==> src/rtl/vector_writeback_sequencer.sv <==
// Write-back sequencer: drains one captured vector result into the register file
// in LANES-wide beats, applying vl tail handling and the optional execution mask.
module vector_writeback_sequencer #(
  parameter int VECTOR_MASK_LENGTH   = 8,
  parameter int ELEMENT_WIDTH        = 32,
  parameter int LANES                = 2,
  parameter int REGISTER_INDEX_WIDTH = 5,
  parameter int TAIL_AGNOSTIC        = 0
) (
  input  logic                                        clock,
  input  logic                                        reset,
  input  logic                                        request_valid,
  output logic                                        request_ready,
  input  logic [REGISTER_INDEX_WIDTH-1:0]             request_destination,
  input  logic [$clog2(VECTOR_MASK_LENGTH):0]         request_vector_length,
  input  logic                                        request_mask_enable,
  input  logic [VECTOR_MASK_LENGTH-1:0]               request_mask,
  input  logic [VECTOR_MASK_LENGTH*ELEMENT_WIDTH-1:0] request_data,
  output logic                                        write_valid,
  input  logic                                        write_ready,
  output logic [REGISTER_INDEX_WIDTH-1:0]             write_destination,
  output logic [((VECTOR_MASK_LENGTH/LANES) > 1 ? $clog2(VECTOR_MASK_LENGTH/LANES) : 1)-1:0] write_beat_index,
  output logic [LANES*ELEMENT_WIDTH-1:0]              write_data,
  output logic [LANES-1:0]                            write_element_enable,
  output logic                                        complete_valid,
  output logic [REGISTER_INDEX_WIDTH-1:0]             complete_destination
);

  localparam int VL_W   = $clog2(VECTOR_MASK_LENGTH) + 1;
  localparam int BEATS  = VECTOR_MASK_LENGTH / LANES;
  localparam int BEAT_W = (BEATS > 1) ? $clog2(BEATS) : 1;
  localparam int EW     = ELEMENT_WIDTH;

  typedef enum logic [1:0] {
    S_IDLE,
    S_WRITE,
    S_COMPLETE
  } state_t;

  state_t                                r_state;
  state_t                                w_next_state;
  logic [BEAT_W-1:0]                     r_beat;
  logic [REGISTER_INDEX_WIDTH-1:0]       r_dest;
  logic [VL_W-1:0]                       r_vl;
  logic                                  r_mask_en;
  logic [VECTOR_MASK_LENGTH-1:0]         r_mask;
  logic [VECTOR_MASK_LENGTH*EW-1:0]      r_data;
  logic [BEAT_W-1:0]                     w_last_beat;
  logic                                  w_is_last;
  logic                                  w_accept;
  logic [VL_W-1:0]                       w_req_vl;
  logic [LANES*EW-1:0]                   w_lane_data;
  logic [LANES-1:0]                      w_lane_en;

  function automatic logic [VL_W-1:0] clamp_vl(input logic [VL_W-1:0] vl);
    if (vl > VL_W'(VECTOR_MASK_LENGTH)) begin
      return VL_W'(VECTOR_MASK_LENGTH);
    end
    return vl;
  endfunction

  function automatic int elem_index(input logic [BEAT_W-1:0] beat, input int lane);
    return int'(beat) * LANES + lane;
  endfunction

  assign w_accept = (r_state == S_IDLE) && request_valid;
  assign w_req_vl = clamp_vl(request_vector_length);

  // Tail-undisturbed stops at the last beat holding a body element.
  always_comb begin
    if (TAIL_AGNOSTIC != 0) begin
      w_last_beat = BEAT_W'(BEATS - 1);
    end else begin
      w_last_beat = BEAT_W'((int'(r_vl) + LANES - 1) / LANES - 1);
    end
  end

  assign w_is_last = (r_beat == w_last_beat);

  always_comb begin
    w_next_state = r_state;
    case (r_state)
      S_IDLE: begin
        if (request_valid) begin
          if ((w_req_vl == '0) && (TAIL_AGNOSTIC == 0)) begin
            w_next_state = S_COMPLETE;
          end else begin
            w_next_state = S_WRITE;
          end
        end
      end
      S_WRITE: begin
        if (write_ready && w_is_last) begin
          w_next_state = S_COMPLETE;
        end
      end
      S_COMPLETE: w_next_state = S_IDLE;
      default:    w_next_state = S_IDLE;
    endcase
  end

  always_ff @(posedge clock) begin
    if (reset) begin
      r_state <= S_IDLE;
      r_beat  <= '0;
    end else begin
      r_state <= w_next_state;
      if (w_accept) begin
        r_beat <= '0;
      end else if ((r_state == S_WRITE) && write_ready && !w_is_last) begin
        r_beat <= r_beat + BEAT_W'(1);
      end
    end
  end

  // Captured result fields; only meaningful while the FSM is out of IDLE.
  always_ff @(posedge clock) begin
    if (w_accept) begin
      r_dest    <= request_destination;
      r_vl      <= w_req_vl;
      r_mask_en <= request_mask_enable;
      r_mask    <= request_mask;
      r_data    <= request_data;
    end
  end

  always_comb begin
    w_lane_data = '0;
    w_lane_en   = '0;
    if (r_state == S_WRITE) begin
      for (int j = 0; j < LANES; j++) begin
        if (elem_index(r_beat, j) >= int'(r_vl)) begin
          if (TAIL_AGNOSTIC != 0) begin
            w_lane_en[j]            = 1'b1;
            w_lane_data[j*EW +: EW] = '1;
          end
        end else if (!r_mask_en || r_mask[elem_index(r_beat, j)]) begin
          w_lane_en[j]            = 1'b1;
          w_lane_data[j*EW +: EW] = r_data[elem_index(r_beat, j)*EW +: EW];
        end
      end
    end
  end

  assign request_ready        = (r_state == S_IDLE);
  assign write_valid          = (r_state == S_WRITE);
  assign write_destination    = (r_state == S_WRITE) ? r_dest : '0;
  assign write_beat_index     = (r_state == S_WRITE) ? r_beat : '0;
  assign write_data           = w_lane_data;
  assign write_element_enable = w_lane_en;
  assign complete_valid       = (r_state == S_COMPLETE);
  assign complete_destination = (r_state == S_COMPLETE) ? r_dest : '0;

endmodule

==> config.mk <==
export PLATFORM = asap7
export DESIGN_NAME = vector_writeback_sequencer
export DESIGN_NICKNAME = d
export VERILOG_FILES = /design/src/rtl/vector_writeback_sequencer.sv
export SDC_FILE = /design/constraint.sdc
export NUM_CORES = 1
export LEC_CHECK = 0
export BUFFER_PORTS_ARGS = -buffer_cell BUFx2_ASAP7_75t_R
export CAP_MARGIN = 20
export CORE_UTILIZATION = 40
export CORNER = BC
export CTS_CLUSTER_SIZE = 20
export DETAILED_ROUTE_END_ITERATION = 7
export PLACE_DENSITY = 0.75
export SLEW_MARGIN = 30
export SYNTH_ARGS = -nofsm -noshare
export SYNTH_HDL_FRONTEND = slang
export SYNTH_SLANG_ARGS = --single-unit
==> constraint.sdc <==
# times in ps, capacitances in fF
create_clock -name clock -period 276 [get_ports clock]
set_input_delay 55.2 -clock clock [delete_from_list [all_inputs] [get_ports clock]]
set_output_delay 55.2 -clock clock [all_outputs]
set_load 10 [all_outputs]
### Word-level counts from Yosys, hierarchy flattened

Index checks and enable logic that the tools add are counted.

| word-level totals | value |
|---|---|
| register bits after elaboration | 278 |
| input port bits | 278 |
| output and inout bits | 81 |
| logic and storage cells | 63 |

| cells by class | value |
|---|---|
| add/sub/neg operators | 6 |
| magnitude comparators | 5 |
| equal/unequal tests | 5 |
| shifts and indexed selects | 2 |
| muxes and demuxes | 25 |
| bitwise logic cells | 1 |
| reduce and logical (&&, ||, !) cells | 12 |

Operator list:

| operator | number |
|---|---|
| $shiftx A256 B10 Y32 | 1 |
| $shiftx A256 B9 Y32 | 1 |
| $mux W32 | 4 |
| $mux W64 | 1 |
| $ge A32 B5 Y1 | 1 |
| $lt A32 B5 Y1 const B | 1 |
| $mux W2 | 5 |
| $mux W5 | 2 |
| $mux W1 | 8 |
| $mux W4 | 2 |
| $sub A5 B1 Y6 const B | 1 |
| $add A4 B2 Y5 const B | 1 |
| $add A3 B1 Y4 const B | 1 |
| $ge A3 B4 Y1 | 1 |
| $gt A4 B4 Y1 const B | 1 |
| $logic_and A1 B1 Y1 | 4 |
| $logic_not A4 Y1 | 1 |
| $lt A3 B4 Y1 const B | 1 |
| $pmux W2 S2 | 1 |
| $bmux W1 S3 | 1 |
| $add A2 B1 Y2 | 1 |
| $add A2 B1 Y2 const B | 1 |
| $bmux W1 S2 | 1 |
| $eq A2 B1 Y1 const B | 1 |
| 11 further kinds | 13 |

### Logic depth before layout (Yosys ltp)

Gate-level depths: netlist of the first run.

| logic depth | value |
|---|---|
| depth after elaboration | 9 |
| depth in mapped cells | 8 |
| mapped depth without buffers | 5 |

### Least setup slack after synthesis of the first run

Ideal clock, no wire load.

| timing | value |
|---|---|
| path type | reg-to-output |
| start | register r_state[0] |
| end | output port write_data[23] |
| data arrival time | 225.8 ps |
| data required time | 220.8 ps |
| slack | -5.0 ps |
| cell stages (with the launch flop) | 8 |
| buffers on the path | 2 |
| path through | DFFHQNx1 INVx2 NAND2x2 INVx1 OA211x2 BUFx4f BUFx6f OA21x2 |

| on the way | value |
|---|---|
| word-level cells in the longest chain between the ends | 2 |

Ends and longest elaborated chain:

| item | line | text |
|---|---|---|
| start: declaration | 40 | `state_t r_state;` |
| start signal: assignment | 107 | `r_state <= w_next_state;` |
| $eq A2 B1 Y1 | - |  |
| net write_valid | 19 | `output logic write_valid,` |
| $mux W64 | 130 | `if (r_state == S_WRITE) begin` |
| end: declaration | 23 | `output logic [LANES*ELEMENT_WIDTH-1:0] write_data,` |

The timed path passes the listed nets, and every way through them passes these cells.

### Worst setup path in the final report of the first run

| timing | value |
|---|---|
| start | register r_beat[0] |
| end | output port write_data[20] |

| on the way | value |
|---|---|
| word-level cells in the longest chain between the ends | 6 |
| elaborated cells between the ends (all ways) | 8 |

Ends and longest elaborated chain:

| item | line | text |
|---|---|---|
| start: declaration | 42 | `logic [BEAT_W-1:0] r_beat;` |
| start signal: assignment | 111 | `r_beat <= r_beat + BEAT_W'(1);` |
| branches (longest 4 deep; another with $shiftx A256 B9 Y32) | - |  |
| $mux W32 (*) | 132 | `if (elem_index(r_beat, j) >= int'(r_vl)) begin` |
| $mux W64 (*) | 130 |  |

Mark *: on every way between the ends. The select of a mux whose other input is x is not followed.

==> results of run 1 <==
[layout by cell type, fill, tap and decap left out, types with 7 or more instances in the layout]
cell / instances
DFFHQNx1: 277
INVx1: 142
BUFx16f: 15
BUFx6f: 84
BUFx2: 377
AO21x1: 275
NAND2x1: 122
AND3x1: 7
AND2x2: 135
OA21x2: 64
BUFx3: 27
NAND2x2: 13
NOR2x1: 148
OA211x2: 134
[layer usage]
layer  track usage, %  wire length, microns
M6             0.0112                     1
M3               18.2                  2040
M2               23.2                  1800
M5               3.92                   301
M7             0.0711                     3
M4               3.26                   469
[sequential cells by signal (all words and copies together) (netlist names)]
name       flops
r_dest         5
r_vl           4
r_mask_en      1
r_beat         2
r_data       256
r_mask         8
r_state        2
[cell usage after synthesis (all sizes together)]
cell type and count:
AND2 135, AND3 8, AND4 4, AO21 275, AOI21 1, BUF 114, DFFHQN 278, INV 146
MAJ 3, NAND2 135, NOR2 148, OA21 64, OA211 134, OAI21 2, OR3 5, OR4 1
OR5 1, XNOR2 3, XOR2 1
[power breakdown]
part / internal (W) / switching, W / leakage [nW]
clock: 0.000522 / 0.000516 / 5.11
sequential: 0.00203 / 0.000198 / 43.3
combinational: 0.000754 / 0.000699 / 104
total: 0.00330 / 0.00141 / 152
[cell families after synthesis]
| kind of cell | count (synthesis) | synth area share (%) |
|---|---|---|
| XOR/XNOR | 4 | 0.367 |
| adder cells (fa/ha/maj) | 3 | 0.215 |
| AO/OA/AOI/OAI | 476 | 25.5 |
| AND/OR/NAND/NOR | 437 | 21.0 |
| buffers and inverters | 260 | 8.53 |
| flip-flops | 278 | 44.4 |
[per-stage QoR]
step	util, %	setup TNS, ps
after floorplan	-	0
after global placement	46.7	-18.3
after detailed placement	46.7	-60.5
after CTS	50.2	-4332
after global routing	50.9	-4764
final	50.9	-4277
[path summary, 6_finish.rpt]
path                          startpoint                      to
setup / recovery  r_beat[0]$_SDFFE_PP0P_          write_data[20]
hold / removal         request_data[163]   r_data[163]$_DFFE_PP_
setup reg to reg  r_beat[0]$_SDFFE_PP0P_  r_beat[1]$_SDFFE_PP0P_
hold reg to reg    r_data[219]$_DFFE_PP_   r_data[219]$_DFFE_PP_
[timing repair]
| item | 4_1_cts | 5_1_grt |
|---|---|---|
| endpoints found under the setup margin | 67 | 69 |
| setup buffers | 5 | 1 |
| resized for setup | 215 | 23 |
| hold buffers | 55 | 29 |
| gates cloned | 4 | 0 |
| hold endpoints to repair | 55 | 29 |
| pin swaps | 2 | 22 |
[area by class of cell]
class | instances | share of cell area, %
clock buffers | 19 | 2.26
inverters | 146 | 2.82
multi-input cells | 920 | 38.0
flip-flops and latches | 278 | 35.4
well taps | 156 | 1.99
repair buffers | 497 | 19.5
==> out/qor.yml, run 1 <==
worst_hold_path:
  worst_hold_path_type: "input pin to flip-flop"
  hold_path_depth: 2
critical_path:
  rr_worst_depth: 9
  slowest_stage: "DFFHQNx3"
  path_cells: "BUFx6f -> BUFx12f -> BUFx4f -> BUFx10 -> NAND2x1 -> OA211x2 -> OA21x2 -> BUFx6f"
  cp_num_buf_inv: 5
  start_kind: "flip-flop"
  worstSetupEndpointType: "output pin"
  crit_type: "flip-flop to output pin"
  crit_required_ps: 221
  r2r_slack_ps: 34
  cp_common_cell: "BUFx6f"
  crit_family: "buffers and inverters"
  path_max_fanout: 46
  worstSetupPathDepth: 8
  arrival_ps: 290
  cpPeakStageDelay_ps: 52
drt:
  vias: 13900
  drt_iter0_drc: 324
  post-route-drc-count: 0
  ant_nets: 0
  wirelength_microns: 4620
  vias_per_cell: 6.92
  avgRoutedWirePerCell_microns: 2.29
  drtPass1Iterations: 4
die:
  initial_utilization_pct: 40.7
  coreArea_sq_um: 449
  num_rows: 78
  io_pins: 359
  die_h_microns: 23.4
  dieWidth_microns: 23.4
  die_area_sq_um: 546
logic_synthesis:
  ys_ff_latch: 278
  syn-instance-count: 1458
  syn_nets: 1736
  synth_top_area_cell: "DFFHQNx1"
  ys_warn_count: 1
  synth_area_sq_um: 183
  syn_area_per_cell_sq_um: 0.125
  yosysSeqAreaShare_pct: 44.4
  synth_cell_type_count: 26
  ys_top_cells_by_area: "DFFHQNx1, AO21x1, OA211x2"
  synth_top_area_share_pct: 44.4
grt:
  grt_pass1_vias: 13200
  grt.overflow.total: 0
  globalRouteTotalUtil_pct: 9.86
  grt_pass1_wl_microns: 7080
  grt_max_degree: 65
placed_design:
  place.port_buffers: 358
  dpl_cell_area_sq_um: 210
  place_hpwl_microns: 3320
  dpl_worst_slack_ps: -4.69
  gp_congestion: 0.569
  dp_cells: 1903
timing:
  period_needed_ps: 345
  slew_headroom_pct: 61.2
  clock.fmax_ghz: 2.90
  whs_ps: 2.37
  finalClockSkew_ps: 8.19
  worstMarginPinSlew_ps: 124
  setup_viol: 66
  rsz0062_at_grt: "true"
  hold_viol: 0
  drv_slew: 0
  fin_crit_sh_pct: 125
  setup_ws_ps: -69.4
power:
  powerDensity_nw_per_um2: 20600
  ir_worst_vdd_v: 0.00939
  power_leakage_nw: 152
  power_w: 0.00472
finish:
  insertedDiodeCount: 0
  nNetsFinal: 2138
  multi_input_area_sq_um: 86.9
  area_growth_pct: 25.2
  final_cells: 2016
  drive_gt1_share_pct: 47.0
  final_area_sq_um: 229
  regArea_sq_um: 81.1
  fillers: 2159
run_status:
  violations: "negative setup slack"
  status: "complete, but fails checks"
cts:
  clockBufferDepth: 3
  clock_latency_ps: 67
  clk_pin_slew_ps: 14
  cts-root-buf: "BUFx8"
  cts.htree.levels: 1
  clkSinkCount: 278
  cts_buffers: 17
  cts_tree: "done"
flow_run:
  maxCapViolCount: 0
Note: power is estimated with default switching activity, not from simulation.
==> run 2, diff against run 1 <==
--- a/config.mk
+++ b/config.mk
@@ -5,6 +5,7 @@
 export SDC_FILE = /design/constraint.sdc
 export NUM_CORES = 1
 export LEC_CHECK = 0
+export ABC_AREA = 1
 export BUFFER_PORTS_ARGS = -buffer_cell BUFx2_ASAP7_75t_R
 export CAP_MARGIN = 20
 export CORE_UTILIZATION = 40
==> run 2 against run 1 <==
Net effect:
- the run still ends with negative setup slack unresolved
- clock skew is 4.0 ps lower
- sequential share of layout area rose by 0.77 points
- via count is 3.3% lower
- first-iteration DRC count is 7.7% higher
- total power grew 1.1%
- clock power about the same
- die area is 0.25% lower
==> out/qor.yml, run 2 <==
run_status:
  status: "complete, but fails checks"
  violations: "negative setup slack"
timing:
  drv_slew: 0  # unchanged
  worstMarginPinSlew_ps: 78.2  # -46.1 ps
  setup_viol: 67  # +1.5%
  hold_viol: 0  # unchanged
  whs_ps: 0.752  # -1.62 ps
  rsz0062_at_grt: "true"
  period_needed_ps: 328  # -16.9 ps
  setup_ws_ps: -52.5  # +16.9 ps
  clock.fmax_ghz: 3.04  # +5.1%
  finalClockSkew_ps: 4.20  # -4.00 ps
  fin_crit_sh_pct: 119  # -6.1 points
  slew_headroom_pct: 75.6  # +14 points
drt:
  post-route-drc-count: 0  # unchanged
  drt_iter0_drc: 349  # +7.7%
  avgRoutedWirePerCell_microns: 2.39  # +4.4%
  vias: 13500  # -3.3%
  wirelength_microns: 4590  # -0.71%
  vias_per_cell: 7.03  # +1.6%
  ant_nets: 0  # unchanged
  drtPass1Iterations: 4  # unchanged
critical_path:
  r2r_slack_ps: 37  # +3 ps
  startpoint: "r_beat[0]$_SDFFE_PP0P_"
  crit_required_ps: 221  # about the same
  rr_startpoint: "r_state[1]$_SDFFE_PP0P_"
  crit_type: "flip-flop to output pin"
  worstSetupEndpointType: "output pin"
  path_max_fanout: 7  # -85%
  arrival_ps: 273  # -17 ps
  cp-endpoint: "write_data[35]"
  rr_worst_depth: 7  # -2
  start_kind: "flip-flop"
  r2r_end: "r_data[206]$_DFFE_PP_"
die:
  num_rows: 78  # unchanged
  die_h_microns: 23.3  # -0.12%
  dieWidth_microns: 23.3  # -0.12%
  initial_utilization_pct: 40.7  # about the same
  coreArea_sq_um: 448  # -0.25%
  io_pins: 359  # unchanged
  die_area_sq_um: 545  # -0.25%
finish:
  layout_commonest_cell: "AO21x1"
  final_area_sq_um: 224  # -2.1%
  top_regs: "r_data: 256 flops, r_mask: 8 flops, r_dest: 5 flops"
  top_register: "r_data"
  layout_common_cells: "AO21x1, BUFx2, NOR2x1"
  insertedDiodeCount: 0  # unchanged
  drive_gt1_share_pct: 31.9  # -15 points
  nNetsFinal: 2035  # -4.8%
  fillers: 2123  # -1.7%
  fin_util_pct: 50.0  # -0.95 points
  largest_register_ffs: 256  # unchanged
  area_growth_pct: 22.9
cts:
  cts_tree: "done"
  clockBufferDepth: 3  # unchanged
  clkSinkCount: 278  # unchanged
  cts-root-buf: "BUFx8"
  clock_latency_ps: 65  # -2 ps
  cts.htree.levels: 1  # unchanged
  cts_buffers: 17  # unchanged
  clk_pin_slew_ps: 17  # +2 ps
logic_synthesis:
  synth_cell_type_count: 28  # +7.7%
  ys_top_cells_by_area: "DFFHQNx1, AO21x1, NOR2x1"
  synth_comb_area_leader: "compound AO/OA/AOI/OAI gates"
  yosysSeqAreaShare_pct: 44.5  # +0.12 points
  yosysMostFrequentCell: "AO21x1"
  ys_ff_latch: 278  # unchanged
  syn_nets: 1667  # -4.0%
  synth_top_area_cell: "DFFHQNx1"
  synthFlopType: "DFFHQNx1"
  synth_compound_area_share_pct: 30.0  # +4.6 points
  syn-instance-count: 1389  # -4.7%
  synthSimpleGateAreaFrac_pct: 18.5  # -2.6 points
  synthTopCellsByCount: "AO21x1, NOR2x1, DFFHQNx1"
  synth_fa_ha_area_share_pct: 0  # -0.22 points
  synth_async_sr_flop_share_pct: 0  # unchanged
  synth_area_sq_um: 182  # -0.27%
  ys_warn_count: 1  # unchanged
  synth_top_area_share_pct: 44.5  # +0.12 points
  synth-xor-area-share_pct: 0.264  # -0.10 points
  syn_area_per_cell_sq_um: 0.131  # +4.7%
grt:
  grt_pass1_wl_microns: 6710  # -5.3%
  globalRouteTotalUtil_pct: 9.60  # -0.26 points
  grt_pass1_vias: 12800  # -3.5%
  grt_max_degree: 60  # -7.7%
  grt.overflow.total: 0  # unchanged
power:
  power_w: 0.00477  # +1.1%
  p_sw_w: 0.00148  # +4.4%
  p_int_w: 0.00329  # -0.37%
  clockPowerShare_pct: 22.3  # +0.3 points
  power_leakage_nw: 138  # -9.4%
  switching_share_pct: 31.0  # +1.0 points
  power.share.sequential_pct: 47.6  # +0.4 points
  powerDensity_nw_per_um2: 21300  # +3.2%
  p_comb_share_pct: 30.1  # -0.7 points
  ir_worst_vdd_v: 0.00947  # +0.88%
placed_design:
  place.port_buffers: 358  # unchanged
  place_hpwl_microns: 3220  # -2.8%
  gp_congestion: 0.570  # +0.14%
  dpl_cell_area_sq_um: 207  # -1.4%
worst_hold_path:
  worst_hold_path_type: "input pin to flip-flop"
flow_run:
  maxCapViolCount: 0  # unchanged
## run 2: cell types whose count changed after synthesis, sizes merged, moves of 6 or more
cell,change
AND2,-99
OAI21,+6
AOI21,+7
NOR2,+157
AND3,+14
AO21,+255
NAND2,-121
OA211,-134
AOI211,+33
INV,-122
OA21,-62
## run 2: power groups by stage
stage | sequential [W] | clock, W | combinational [W]
after CTS | 0.00227 | 0.00108 | 0.00138
after floorplan | 0.00228 | 0 | 0.00115
after global placement | 0.00231 | 0 | 0.00131
final | 0.00227 | 0.00106 | 0.00144
after global routing | 0.00228 | 0.00112 | 0.00150
after detailed placement | 0.00231 | 0 | 0.00132
## run 2: worst min path at each step
stage	from	endpoint	slack, ps	depth (start not counted)
2_1_floorplan	r_vl[3]$_DFFE_PP_	r_vl[3]$_DFFE_PP_	35	1
3_3_place_gp	r_vl[3]$_DFFE_PP_	r_vl[3]$_DFFE_PP_	36	1
3_5_place_dp	r_vl[3]$_DFFE_PP_	r_vl[3]$_DFFE_PP_	38	1
4_1_cts	request_data[189]	r_data[189]$_DFFE_PP_	0.0005	2
5_1_grt	request_data[98]	r_data[98]$_DFFE_PP_	-0.5	2
6_report	request_data[123]	r_data[123]$_DFFE_PP_	0.8	2
## run 2: kinds of logic after synthesis
family,after synthesis
AND/OR/NAND/NOR,380
buffers and inverters,143
AO/OA/AOI/OAI,585
flip-flops,278
XOR/XNOR,3
## run 2: repair_timing
action                     4_1_cts  5_1_grt
hold endpoints to repair        11       35
gates cloned                     3        5
setup endpoints to repair       68       72
hold buffers                    11       35
resized for setup              160       57
setup buffers                    5        8
pin swaps                       13       12
## run 2: stage by stage
stage	worst slack, ps	setup TNS [ps]	cells
after CTS	-37.1	-2257	1869
after global routing	-63.3	-3768	1917
final	-52.5	-3122	1917
after detailed placement	9.10	0	1827
after floorplan	20.7	0	1389
after global placement	12.7	0	1827
## run 2: critical path, stage by stage (launching register included)
cell and delay [ps]:
DFFHQNx3 48, BUFx6f 16, BUFx6f 14, INVx6 6
AO21x1 16, OAI22x1 11, NAND2x1 11, NAND2x2 22
BUFx12f 19, NOR2x1 13, BUFx6f 18
## run 2: final cells by class
class | instances | area [sq um] | area share, %
clock buffers | 23 | 5.50 | 2.45
repair inverters | 1 | 0.0729 | 0.0326
multi-input cells | 968 | 90.0 | 40.2
well taps | 156 | 4.55 | 2.03
inverters | 24 | 1.41 | 0.632
repair buffers | 467 | 41.3 | 18.5
flip-flops and latches | 278 | 81.1 | 36.2
## run 2: per-layer routing
| layer | share of wire, % | global-route usage, % | wire (microns) | vias up |
|---|---|---|---|---|
| M7 | 0 | 0 | 0 | - |
| M4 | 14 | 4.16 | 636 | 192 |
| M6 | 0 | 0 | 0 | 0 |
| M1 | - | - | - | 5410 |
| M5 | 5.0 | 2.50 | 227 | 0 |
| M3 | 44 | 18.5 | 2040 | 888 |
| M2 | 37 | 22.0 | 1680 | 6990 |
==> run 3, diff against run 2 <==
--- a/config.mk
+++ b/config.mk
@@ -12,7 +12,7 @@
 export CORNER = BC
 export CTS_CLUSTER_SIZE = 20
 export DETAILED_ROUTE_END_ITERATION = 7
-export PLACE_DENSITY = 0.75
+export PLACE_DENSITY = 0.61
 export SLEW_MARGIN = 30
 export SYNTH_ARGS = -nofsm -noshare
 export SYNTH_HDL_FRONTEND = slang
==> constraint.sdc (replaced) <==
# times in ps, capacitances in fF
create_clock -name clock -period 314 [get_ports clock]
set_input_delay 62.8 -clock clock [delete_from_list [all_inputs] [get_ports clock]]
set_output_delay 62.8 -clock clock [all_outputs]
set_load 10 [all_outputs]
==> run 3 against run 2 <==
Net effect:
- the flow still finishes with violations (negative setup slack)
- clock skew grew 0.57 ps
- largest power group unchanged
- cell count decreased by 3.1%
- wire length is 1.1% higher
- worst setup slack improved by 35 ps
- die area is the same
==> out/qor.yml, run 3 (synthesis results as in run 2) <==
finish:
  top_regs: "r_data: 256 flops, r_mask: 8 flops, r_dest: 5 flops"
  largest_register_ffs: 256  # unchanged
  layout_commonest_cell: "AO21x1"
  layout_common_cells: "AO21x1, BUFx2, NOR2x1"
  nNetsFinal: 1975  # -2.9%
  area_growth_pct: 19.7
  multi_input_area_sq_um: 89.7  # -0.32%
  top_register: "r_data"
  regArea_sq_um: 81.1  # about the same
  fillers: 2273  # +7.1%
  drive_gt1_share_pct: 29.1  # -2.8 points
  insertedDiodeCount: 0  # unchanged
grt:
  grt_max_degree: 69  # +15%
  globalRouteTotalUtil_pct: 9.76  # +0.16 points
  grt_pass1_wl_microns: 6730  # +0.36%
  grt.overflow.total: 0  # unchanged
  grt_pass1_vias: 12300  # -3.5%
critical_path:
  r2r_slack_ps: 9  # -28 ps
  cpPeakStageDelay_ps: 49  # about the same
  arrival_ps: 269  # -5 ps
  rr_startpoint: "r_state[1]$_SDFFE_PP0P_"
  rr_worst_depth: 7  # unchanged
  crit_type: "flip-flop to output pin"
  start_kind: "flip-flop"
  crit_required_ps: 251  # +30 ps
  path_max_fanout: 30  # +23
  r2r_end: "r_data[112]$_DFFE_PP_"
  worstSetupEndpointType: "output pin"
  cp_common_cell: "AO21x1"
  path_cells: "BUFx6f -> INVx8 -> BUFx8 -> AO21x1 -> AO21x1 -> AND2x2 -> NOR2x1 -> BUFx3"
  slowest_stage: "DFFHQNx3"
drt:
  vias_per_cell: 7.04  # +0.11%
  drtPass1Iterations: 4  # unchanged
  avgRoutedWirePerCell_microns: 2.50  # +4.4%
  vias: 13100  # -3.0%
  post-route-drc-count: 0  # unchanged
  wirelength_microns: 4640  # +1.1%
  ant_nets: 0  # unchanged
  drt_iter0_drc: 265  # -24%
power:
  power_leakage_nw: 132  # -4.2%
  powerDensity_nw_per_um2: 19100  # -10%
  ir_worst_vdd_v: 0.00813  # -14%
cts:
  cts-root-buf: "BUFx8"
  cts.htree.levels: 1  # unchanged
  clkSinkCount: 278  # unchanged
  cts_tree: "done"
  cts_buffers: 17  # unchanged
  clock_latency_ps: 64  # about the same
  clockBufferDepth: 3  # unchanged
  postCtsHoldBufs: 0  # -11
  clk_pin_slew_ps: 13  # -4 ps
worst_hold_path:
  hold_path_end: "r_state[0]$_SDFFE_PP0P_"
  worst_hold_path_type: "input pin to flip-flop"
  hold_path_depth: 2  # unchanged
  min_from: "reset"
run_status:
  status: "complete, but fails checks"
  violations: "negative setup slack"
placed_design:
  dpl_worst_slack_ps: 35.2  # +26.1 ps
  gp_congestion: 0.544  # -4.5%
  place_hpwl_microns: 3240  # +0.60%
  place.port_buffers: 358  # unchanged
timing:
  setup_ws_ps: -17.3  # +35.1 ps
  setup_viol: 66  # -1.5%
  rsz0062_at_grt: "true"
  hold_viol: 0  # unchanged
  finalClockSkew_ps: 4.76  # +0.565 ps
  drv_slew: 0  # unchanged
  clock.fmax_ghz: 3.02
  worstMarginPinSlew_ps: 131  # +53.0 ps
  slew_headroom_pct: 59.0  # -17 points
  period_needed_ps: 331
  fin_crit_sh_pct: 106
  whs_ps: 6.89  # +6.14 ps
die:
  coreArea_sq_um: 448  # unchanged
  die_area_sq_um: 545  # unchanged
  die_h_microns: 23.3  # unchanged
  dieWidth_microns: 23.3  # unchanged
  num_rows: 78  # unchanged
  io_pins: 359  # unchanged
  initial_utilization_pct: 40.7  # unchanged
flow_run:
  maxCapViolCount: 0  # unchanged
[run 3: area by class of cell]
class	count	share of cell area, %
well taps	156	2.09
flip-flops and latches	278	37.2
repair buffers	407	16.4
clock buffers	23	2.52
multi-input cells	968	41.1
repair inverters	1	0.0401
inverters	24	0.628
[run 3: report_power, final]
part	internal, W	switching [W]
Combinational	0.000611	0.000621
Clock	0.000478	0.000463
Sequential	0.00179	0.000203
Total	0.00288	0.00129
[run 3: worst max-delay path, delay by kind of cell (launching register included)]
kind / cells / cell delay (ps)
AO/OA/AOI/OAI: 2 / 41
buffers and inverters: 4 / 70
flip-flops: 1 / 49
AND/OR/NAND/NOR: 2 / 23
[run 3: stage by stage]
step	total power [W]	utilization, %	setup TNS [ps]	cells	cell area (sq um)
after floorplan	0.00302	-	0	1389	182
after global placement	0.00319	46.1	0	1816	206
after detailed placement	0.00320	46.1	0	1816	206
after CTS	0.00416	48.3	-710	1850	216
after global routing	0.00428	48.7	-1262	1857	218
final	0.00416	48.7	-735	1857	218
[run 3: how the worst max path moves through the flow]
stage | startpoint | end | slack, ps | cells past startpoint
global route | r_beat[0]$_SDFFE_PP0P_ | write_data[35] | -24 | 9
global placement | r_beat[0]$_SDFFE_PP0P_ | write_data[47] | 37 | 7
floorplan | r_state[1]$_SDFFE_PP0P_ | write_data[23] | 51 | 6
CTS | r_beat[0]$_SDFFE_PP0P_ | write_data[47] | -14 | 9
finish | r_beat[0]$_SDFFE_PP0P_ | write_data[59] | -17 | 8
detailed placement | r_beat[0]$_SDFFE_PP0P_ | write_data[30] | 35 | 7
[run 3: what timing repair did]
action | in CTS | in global routing
pin swaps | 6 | 29
cloned | 4 | 4
setup buffers | 7 | 3
setup endpoints to repair | 66 | 66
resized for setup | 137 | 28
[run 3: per-layer routing]
| metal | wire [microns] | global-route usage, % | vias to the layer above |
|---|---|---|---|
| M1 | - | - | 5290 |
| M2 | 1800 | 22.4 | 6830 |
| M3 | 2060 | 18.5 | 748 |
| M4 | 522 | 4.03 | 205 |
| M5 | 259 | 3.08 | 0 |
| M6 | 0 | 0 | 0 |
| M7 | 0 | 0 | - |
